[src/rtl/joy_serial_reader.sv]
// Scans an external 74HC165-style shift-register chain.
// Each completed scan is presented as one parallel, active-high button word.
module joy_serial_reader #(
  parameter int unsigned CLK_DIV   = 64,
  parameter int unsigned NBITS     = 16,
  parameter int unsigned GAP_TICKS = 0,
  parameter int unsigned INVERT    = 1
) (
  input  logic             CLK25,
  input  logic             RESET,
  input  logic             joy_data,
  output logic             joy_clk,
  output logic             joy_load,
  output logic [NBITS-1:0] data_o,
  output logic             valid_o,
  output logic             changed_o
);

  localparam int unsigned PRE_W = $clog2(CLK_DIV);
  localparam int unsigned BIT_W = $clog2(NBITS);
  localparam int unsigned GAP_W = (GAP_TICKS > 0) ? $clog2(GAP_TICKS + 1) : 1;

  typedef enum logic [2:0] {
    IDLE, LOAD, LATCH, CLK_LO, CLK_HI, DONE, GAP
  } state_t;

  state_t             state_q, state_d;
  logic [PRE_W-1:0]   pre_q, pre_d;
  logic [BIT_W-1:0]   bit_q, bit_d;
  logic [GAP_W-1:0]   gap_q, gap_d;
  logic [NBITS-1:0]   shreg_q, shreg_d;
  logic [NBITS-1:0]   data_q, data_d;
  logic               meta_q, meta_d;
  logic               sync_q, sync_d;
  logic               joy_clk_q, joy_clk_d;
  logic               joy_load_q, joy_load_d;
  logic               valid_q, valid_d;
  logic               changed_q, changed_d;
  logic               tick_c;
  logic [NBITS-1:0]   word_c;

  assign tick_c = (pre_q == PRE_W'(CLK_DIV - 1));
  assign word_c = (INVERT != 0) ? ~shreg_q : shreg_q;

  // Next-state, datapath and output decode
  always_comb begin
    state_d    = state_q;
    pre_d      = tick_c ? '0 : pre_q + PRE_W'(1);
    bit_d      = bit_q;
    gap_d      = gap_q;
    shreg_d    = shreg_q;
    data_d     = data_q;
    meta_d     = joy_data;
    sync_d     = meta_q;
    valid_d    = 1'b0;
    changed_d  = 1'b0;

    case (state_q)
      IDLE:   if (tick_c) state_d = LOAD;
      LOAD:   if (tick_c) state_d = LATCH;
      LATCH: begin
        if (tick_c) begin
          bit_d   = '0;
          state_d = CLK_LO;
        end
      end
      CLK_LO: begin
        if (tick_c) begin
          shreg_d = {shreg_q[NBITS-2:0], sync_q};
          state_d = CLK_HI;
        end
      end
      CLK_HI: begin
        if (tick_c) begin
          if (bit_q == BIT_W'(NBITS - 1)) begin
            state_d = DONE;
          end else begin
            bit_d   = bit_q + BIT_W'(1);
            state_d = CLK_LO;
          end
        end
      end
      DONE: begin
        // Restart the prescaler so the following LOAD/GAP gets full ticks
        data_d    = word_c;
        valid_d   = 1'b1;
        changed_d = (word_c != data_q);
        pre_d     = '0;
        gap_d     = '0;
        state_d   = (GAP_TICKS > 0) ? GAP : LOAD;
      end
      GAP: begin
        if (tick_c) begin
          if (gap_q == GAP_W'(GAP_TICKS - 1)) begin
            gap_d   = '0;
            state_d = LOAD;
          end else begin
            gap_d = gap_q + GAP_W'(1);
          end
        end
      end
      default: state_d = IDLE;
    endcase

    joy_load_d = (state_d != LOAD);
    joy_clk_d  = (state_d == CLK_HI);
  end

  always_ff @(posedge CLK25 or posedge RESET) begin
    if (RESET) begin
      state_q    <= IDLE;
      pre_q      <= '0;
      bit_q      <= '0;
      gap_q      <= '0;
      shreg_q    <= '0;
      data_q     <= '0;
      meta_q     <= 1'b0;
      sync_q     <= 1'b0;
      joy_clk_q  <= 1'b0;
      joy_load_q <= 1'b1;
      valid_q    <= 1'b0;
      changed_q  <= 1'b0;
    end else begin
      state_q    <= state_d;
      pre_q      <= pre_d;
      bit_q      <= bit_d;
      gap_q      <= gap_d;
      shreg_q    <= shreg_d;
      data_q     <= data_d;
      meta_q     <= meta_d;
      sync_q     <= sync_d;
      joy_clk_q  <= joy_clk_d;
      joy_load_q <= joy_load_d;
      valid_q    <= valid_d;
      changed_q  <= changed_d;
    end
  end

  assign joy_clk   = joy_clk_q;
  assign joy_load  = joy_load_q;
  assign data_o    = data_q;
  assign valid_o   = valid_q;
  assign changed_o = changed_q;

endmodule
[config.mk]
export PLATFORM = ihp-sg13g2
export DESIGN_NAME = joy_serial_reader
export DESIGN_NICKNAME = d
export VERILOG_FILES = /design/src/rtl/joy_serial_reader.sv
export SDC_FILE = /design/constraint.sdc
export NUM_CORES = 1
export LEC_CHECK = 0
export BUFFER_PORTS_ARGS = -buffer_cell sg13g2_buf_2
export CELL_PAD_IN_SITES_DETAIL_PLACEMENT = 1
export CELL_PAD_IN_SITES_GLOBAL_PLACEMENT = 2
export CORE_UTILIZATION = 37
export CTS_CLUSTER_SIZE = 7
export DETAILED_ROUTE_END_ITERATION = 12
export PLACE_DENSITY_LB_ADDON = 0.3
export SLEW_MARGIN = 20
export SYNTH_ARGS = -nofsm -noshare
export SYNTH_HDL_FRONTEND = slang
export SYNTH_SLANG_ARGS = --single-unit
[constraint.sdc]
create_clock -name CLK25 -period 1.21 [get_ports CLK25]
set_input_delay 0.121 -clock CLK25 [delete_from_list [all_inputs] [get_ports CLK25]]
set_output_delay 0.121 -clock CLK25 [all_outputs]
set_load 0.02 [all_outputs]
==> results.cfg, run 1 <==
[run_status]
outcome = complete, no violations

[worst_setup_path]
critPathArrivalTime_ns = 1.21
crit_path_end_kind = register
timing.critical_path.from_type = register
slowest_delay_ns = 0.21
reg2regPathDepth = 6
path_cells = and4_1 > buf_2 > nand3_1 > buf_1 > nor3_1 > a221oi_1
required_ns = 1.31
slowest_stage = dfrbpq_1
critPathBufInv = 2
worst-setup-path-type = register to register
critPathTopFamily = simple AND/OR/NAND/NOR gates
cp_max_fo = 4
worstSetupPathDepth = 6

[global_route]
grt_pass1_wl_um = 11700
grt_max_degree = 9
grt_usage = 0.0515
antenna_found_initial = 0
grt_pass1_vias = 1817
grt-ovfl-total = 0

[power]
total_power_mw = 2.98
power.leakage_nw = 413
vdd_drop_max_mv = 5.28
power.density_mw_per_mm2 = 619

[synth]
yosys_most_used_dff = dfrbpq_1
yosysWarnings = 1
synthTopCellsByCount = dfrbpq_1, nand2_1, o21ai_1
yosysTopAreaCellShare = 0.586
ys_seq_elements = 52
synthTopCellsByArea = dfrbpq_1, xor2_1, o21ai_1
syn-cell-area_sq_mm = 0.00435
syn_nets = 219
syn_inst = 216
ys_seq_area_frac = 0.586
yosysMostFrequentCell = dfrbpq_1
yosys.area.top_type = dfrbpq_1
syn_area_per_cell_sq_um = 20.1
synth.distinct_cells = 29

[timing]
fanout_violations = 0
slew_viol_final = 0
skew_ns = 0.00570
min_period_ns = 1.11
timing.fmax_mhz = 905
min_period_over_period = 0.913
hold_viol = 0
worst_pin_slew_ns = 0.285
relSlewSlack = 0.886
finalSetupViolCount = 0
tns_ns = 0
rsz0062_at_grt = false

[route]
wirelength_um = 7040
drt_iter0_drc = 87
vias = 1661
vias_per_cell = 6.06
drc = 0
metal4_length_um = 66
wl_per_cell_um = 25.7
wl_metal3_um = 3160
postRouteAntennaNets = 0
wl_metal2_um = 3820
firstDrtPassIters = 4

[floorplanning]
die_y_um = 143
coreArea_sq_mm = 0.0114
die_w_um = 143
num_tap_cells = 0
dieArea_sq_mm = 0.0206
initial_core_util = 0.380
io_pins = 23
num_rows = 28

[placed_design]
place_congestion = 0.465
dp.cells = 258
dpl.hpwl_um = 5400
numPortBuffers = 22

[final_layout]
nets = 275
final_cells = 274
drive_gt1_frac = 0.182
num_antenna_cells = 0
area_delta_synth_final_pct = 11.0

[job]
maxCapViolCount = 0

[clocking]
clk_latency_ns = 0.23
htreeDepth = 3
clock_sinks = 52
cts_inserted_buffers = 9
clockBufferDepth = 2
tritoncts = done
clkTransAtPathRegs_ns = 0.05
root_buffer = buf_4

[worst_hold_path]
hp-class = input port to asynchronous set/reset pin
-- logic make-up (layout without fill, tap and decap cells) --
kind of cell | count (synthesis) | in the layout | share of synthesized area
muxes | 16 | 16 | 0.0701
and+or+nand+nor | 73 | 73 | 0.149
xor gates and xnor gates | 22 | 22 | 0.0735
DFF | 52 | 52 | 0.586
AOI/OAI and AO/OA | 34 | 34 | 0.0747
buffers and inverters | 19 | 77 | 0.0463
-- worst paths after layout --
kind / from / to / slack [ns]
worst max-delay path: pre_q[3] / bit_q[0] / 0.10
worst min-delay path: RESET / meta_q / 0.12
worst max register to register: pre_q[3] / bit_q[0] / 0.10
worst min register to register: meta_q / sync_q / 0.20
max in group asynchronous: RESET / shreg_q[14] / 0.69
min in group CLK25: meta_q / sync_q / 0.20
-- worst reg2reg max path: stages (launching register included) --
cell and delay (ns):
dfrbpq_1 0.21, and4_1 0.21, buf_2 0.12, nand3_1 0.17, buf_1 0.12, nor3_1 0.11, a221oi_1 0.06
-- what timing repair did --
action                                  in CTS  in global routing
resized for setup                            0                  4
setup buffers                                0                  2
endpoints found under the setup margin       0                  9
hold buffers                                 1                  0
hold endpoints to repair                     1                  0
-- report_power, final --
| group | internal, mW | switching, mW | total (mW) |
|---|---|---|---|
| logic | 0.00904 | 0.0233 | 0.0324 |
| clock network | 0.284 | 0.365 | 0.650 |
| registers | 2.30 | 0.000330 | 2.30 |
| total | 2.60 | 0.389 | 2.98 |
-- layout make-up --
cell class / instances / area [sq um]
Timing Repair Buffer: 55 / 472
Inverter: 9 / 50.8
Sequential cell: 52 / 2550
Clock inverter: 4 / 21.8
Fill cell: 772 / 6610
Multi-Input combinational cell: 145 / 1600
Clock buffer: 9 / 131
-- metal layers --
layer / up-vias / track usage / share of wire
Metal5: - / 0 / 0
Metal4: 0 / 0 / 0.0094
Metal2: 751 / 0.134 / 0.54
Metal1: 897 / - / -
Metal3: 13 / 0.0787 / 0.45
-- sequential cells by signal, indices dropped and copies added (netlist names) --
name / cells
bit_q: 4
changed_o: 1
shreg_q: 16
meta_q: 1
pre_q: 6
joy_load: 1
state_q: 3
gap_q: 1
sync_q: 1
valid_o: 1
data_o: 16
joy_clk: 1
-- cells in the final DEF, fill, tap and decap left out, drive strengths merged, types with 3 or more instances in the layout --
cell and instances:
nor3 3, buf 63, dfrbpq 52, a21oi 8, nand4 8, and4 3
nor2 10, and2 3, nor2b 3, nand2 27, xnor2 3, inv 13
nand2b 3, nand3 7, xor2 19, nor4 4, o21ai 22, mux2 16
-- through the flow --
stage | instance area, sq um | setup WS (ns) | hold WS (ns) | util
4_1_cts | 4800 | 0.0437 | 0.112 | 0.420
6_report | 4820 | 0.105 | 0.124 | 0.422
3_3_place_gp | 4630 | 0.103 | 0.185 | 0.405
5_1_grt | 4820 | 0.000444 | 0.113 | 0.422
2_1_floorplan | 4350 | 0.150 | 0.153 | -
3_5_place_dp | 4630 | 0.0548 | 0.186 | 0.405
Power figures use the tool's default switching activity.
==> run 2, diff against run 1 <==
==> constraint.sdc (replaced) <==
create_clock -name CLK25 -period 1.21 [get_ports CLK25]
set_input_delay 0.242 -clock CLK25 [delete_from_list [all_inputs] [get_ports CLK25]]
set_output_delay 0.242 -clock CLK25 [all_outputs]
set_load 0.02 [all_outputs]
==> run 2 against run 1 <==
  * Worst hold slack worse by 0.029 ns
  * Cell area decreased by 0.23%
  * Global-route usage fell by 0.23 points
  * Via count increased by 0.30%
  * Largest cell class unchanged
  * Largest power group unchanged
==> results.cfg, run 2 (synthesis gave the netlist of run 1 again) <==
[worst_hold_path]
hold_depth = 1
whs_endpoint = meta_q
min_from = joy_data
hp-class = input port to register

[worst_setup_path]
slowest_stage = dfrbpq_1
reg2regPathDepth = 4
worstSetupPathDepth = 4
timing.critical_path.from_type = register
required_ns = 1.32
regToRegStartpoint = pre_q[1]
critPathTopFamily = simple AND/OR/NAND/NOR gates
critPathBufInv = 1
slowest_delay_ns = 0.23
cp_max_fo = 8
timing.rr.end = shreg_q[12]
critPathArrivalTime_ns = 1.25
worst-setup-path-type = register to register
path_cells = and4_2 > and4_1 > buf_2 > mux2_2
crit_path_end_kind = register
r2r_setup_slack_ns = 0.07

[global_route]
use_metal4 = 0
grt_usage = 0.0492
busiest_layer = Metal2
antenna_found_initial = 0
metal3_usage = 0.0819
grt_max_degree = 9
metal2_usage = 0.119
grt-ovfl-total = 0
grt_pass1_wl_um = 11300
grt_pass1_vias = 1856

[floorplanning]
die_w_um = 143
initial_core_util = 0.380
dieArea_sq_mm = 0.0206
io_pins = 23
die_y_um = 143
num_rows = 28
num_tap_cells = 0
coreArea_sq_mm = 0.0114

[timing]
hold_viol = 0
fanout_violations = 0
timing.fmax_mhz = 880
finalSetupViolCount = 0
slew_viol_final = 0
skew_ns = 0.00714
min_period_over_period = 0.940
tns_ns = 0
hold_ws_ns = 0.0953
relSlewSlack = 0.896
min_period_ns = 1.14
timing.final.ws_setup_ns = 0.0731
worst_pin_slew_ns = 0.261

[clocking]
cts_inserted_buffers = 9
clkTransAtPathRegs_ns = 0.05
root_buffer = buf_4
htreeDepth = 3
clock_sinks = 52
clockBufferDepth = 2
clk_latency_ns = 0.23
tritoncts = done
hold_buffers = 0

[final_layout]
num-fill-cells = 778
post-route-util = 0.421
nets = 275
drive_gt1_frac = 0.179
final_cell_mix = dfrbpq_1, nand2_1, buf_2
final_common_cell = dfrbpq_1
final_cell_area_sq_mm = 0.00481
area_delta_synth_final_pct = 10.7
num_antenna_cells = 0

[route]
drc = 0
vias = 1666
vias_per_cell = 6.08
firstDrtPassIters = 3
postRouteAntennaNets = 0
drt_iter0_drc = 45
wirelength_um = 6970
wl_per_cell_um = 25.4

[placed_design]
pre_cts_ws_ns = 0.0661
numPortBuffers = 22
dpl.hpwl_um = 5210
place_congestion = 0.461
place_area_sq_mm = 0.00463

[run_status]
outcome = complete, no violations

[power]
power.leakage_nw = 412
vdd_drop_max_mv = 5.57
power.density_mw_per_mm2 = 621

[job]
maxCapViolCount = 0
## run 2: what timing repair did
item | 4_1_cts | 5_1_grt
hold endpoints to repair | 0 | 0
gates resized for setup | 0 | 2
endpoints found under the setup margin | 0 | 15
setup buffers | 0 | 3
## run 2: layout make-up
type,count,area [sq um],share of cell area
multi-input combinational,145,1600,0.332
timing repair buffer,55,463,0.0962
inverter,9,50.8,0.0106
clock inverter,4,21.8,0.00452
clock buffer,9,131,0.0271
sequential,52,2550,0.529
## run 2: metal layers
layer	wire [um]	vias up
Metal1	-	899
Metal2	3780	763
Metal3	3190	4
Metal4	5	0
Metal5	0	-
## run 2: worst max path at each step
stage | from | end | slack (ns)
floorplan | pre_q[1] | shreg_q[1] | 0.15
global placement | pre_q[1] | shreg_q[0] | 0.11
detailed placement | pre_q[1] | shreg_q[5] | 0.07
CTS | pre_q[1] | shreg_q[5] | 0.05
global route | pre_q[1] | bit_q[0] | -0.007
finish | pre_q[1] | shreg_q[12] | 0.07
## run 2: where the power goes
part | switching (mW) | internal [mW]
Combinational | 0.0236 | 0.00852
Clock | 0.369 | 0.284
Sequential | 0.000369 | 2.30
## run 2: through the flow
step / std cells / power (mW)
6_report: 274 / 2.99
4_1_cts: 271 / 3.02
3_3_place_gp: 258 / 2.37
3_5_place_dp: 258 / 2.37
5_1_grt: 274 / 3.08
2_1_floorplan: 216 / 2.35
==> run 3, diff against run 2 <==
Settings changed: CORE_UTILIZATION 37 to 38, CTS_BUF_LIST set to sg13g2_buf_8, SETUP_SLACK_MARGIN set to 0.2.
==> run 3 against run 2 <==
  * Wire length increased by 1.5%
  * First-iteration DRC count up 140%
  * Critical path depth did not move
  * Sequential power hardly changed
  * Critical path type unchanged
  * Global-route usage is 0.15 points higher
  * Critical endpoint is now shreg_q[7]
  * Sequential share of layout area down 2.4 points
  * Power is 12% higher
  * Cell count rose by 3.6%
==> results.cfg, run 3 (synthesis gave the netlist of run 1 again) <==
[final_layout]
final_cell_area_sq_mm = 0.00506
final_cells = 284
nets = 282
area_delta_synth_final_pct = 16.5
final_common_cell = dfrbpq_1
drive_gt1_frac = 0.243
num_antenna_cells = 0
final_cell_mix = dfrbpq_1, buf_2, nand2_1
post-route-util = 0.465

[worst_setup_path]
timing.critical_path.from_type = register
required_ns = 1.27
slowest_stage = and4_2
reg2regPathDepth = 4
r2r_setup_slack_ns = 0.19
worst-setup-path-type = register to register
cp_max_fo = 6
path_cells = and4_1 > and4_2 > buf_2 > mux2_2
slowest_delay_ns = 0.22
timing.rr.end = shreg_q[7]
regToRegStartpoint = pre_q[0]
critPathArrivalTime_ns = 1.07
crit_path_end_kind = register

[clocking]
tritoncts = done
htreeDepth = 3
clk_latency_ns = 0.18
root_buffer = buf_8
clkTransAtPathRegs_ns = 0.03
cts_inserted_buffers = 9
clock_sinks = 52
clockBufferDepth = 2

[timing]
fanout_violations = 0
slew_viol_final = 0
relSlewSlack = 0.904
skew_ns = 0.00208
timing.fmax_mhz = 984
tns_ns = 0
worst_pin_slew_ns = 0.241
hold_viol = 0
timing.final.ws_setup_ns = 0.194
rsz0062_at_grt = true
min_period_ns = 1.02
hold_ws_ns = 0.153
finalSetupViolCount = 0
min_period_over_period = 0.840

[route]
metal4_length_um = 22
firstDrtPassIters = 4
drc = 0
wl_metal2_um = 4180
wl_per_cell_um = 24.9
vias_per_cell = 5.98
postRouteAntennaNets = 0
wl_metal3_um = 2870
wirelength_um = 7080
vias = 1697
drt_iter0_drc = 107

[placed_design]
dp.cells = 258
place_congestion = 0.445
numPortBuffers = 22
dpl.hpwl_um = 5240
pre_cts_ws_ns = 0.0963
place_area_sq_mm = 0.00466

[power]
total_power_mw = 3.33
power.leakage_nw = 370
power.density_mw_per_mm2 = 658
vdd_drop_max_mv = 4.57

[global_route]
grt_pass1_wl_um = 11300
grt-ovfl-total = 0
grt_pass1_vias = 1804
antenna_found_initial = 0
grt_usage = 0.0506
grt_max_degree = 9

[worst_hold_path]
whs_endpoint = meta_q
hp-class = input port to register
hold_depth = 1
min_from = joy_data

[floorplanning]
dieArea_sq_mm = 0.0201
num_rows = 27
die_y_um = 142
num_tap_cells = 0
io_pins = 23
initial_core_util = 0.400
coreArea_sq_mm = 0.0109
die_w_um = 142

[run_status]
outcome = complete, no violations

[job]
maxCapViolCount = 0
## run 3: changes by cell type in the layout (fill, tap and decap cells not counted), moves of 6 or more
cell / change
dfrbpq_1: -6
dfrbpq_2: +6
buf_2: +7
buf_8: +13
buf_4: -10
## run 3: power by group
part | total, mW | switching [mW] | internal [mW]
Sequential | 2.32 | 0.000408 | 2.31
Combinational | 0.0344 | 0.0236 | 0.0108
Clock | 0.984 | 0.419 | 0.565
## run 3: worst max path at each step
stage,from,end,slack [ns],cells past startpoint
floorplan,pre_q[0],shreg_q[1],0.16,6
global placement,pre_q[0],shreg_q[9],0.13,4
detailed placement,pre_q[0],shreg_q[8],0.1,4
CTS,pre_q[1],shreg_q[8],0.21,4
global route,pre_q[0],shreg_q[8],0.13,4
finish,pre_q[0],shreg_q[7],0.19,4
## run 3: critical path, delay by kind of cell (launching register included)
family | cells | cell delay [ns]
flops | 1 | 0.21
simple gates | 2 | 0.40
buf+inv | 1 | 0.11
mux | 1 | 0.17
## run 3: final cells by class
type,instances,area (sq um)
clock buffer,9,212
fill,707,5810
clock inverter,7,38.1
sequential,52,2560
inverter,9,50.8
multi-input combinational,145,1620
timing repair buffer,62,584
## run 3: per-layer routing
| metal | vias to the layer above | global-route usage | part of all wire |
|---|---|---|---|
| Metal4 | 0 | 0 | 0.0031 |
| Metal3 | 10 | 0.0761 | 0.41 |
| Metal5 | - | 0 | 0 |
| Metal2 | 766 | 0.133 | 0.59 |
| Metal1 | 921 | - | - |
## run 3: timing repair
item,in CTS,in global routing
resized for setup,7,11
setup buffers,4,6
endpoints found under the setup margin,28,30
pin swaps,3,7
hold endpoints to repair,0,0
hold buffers,0,0
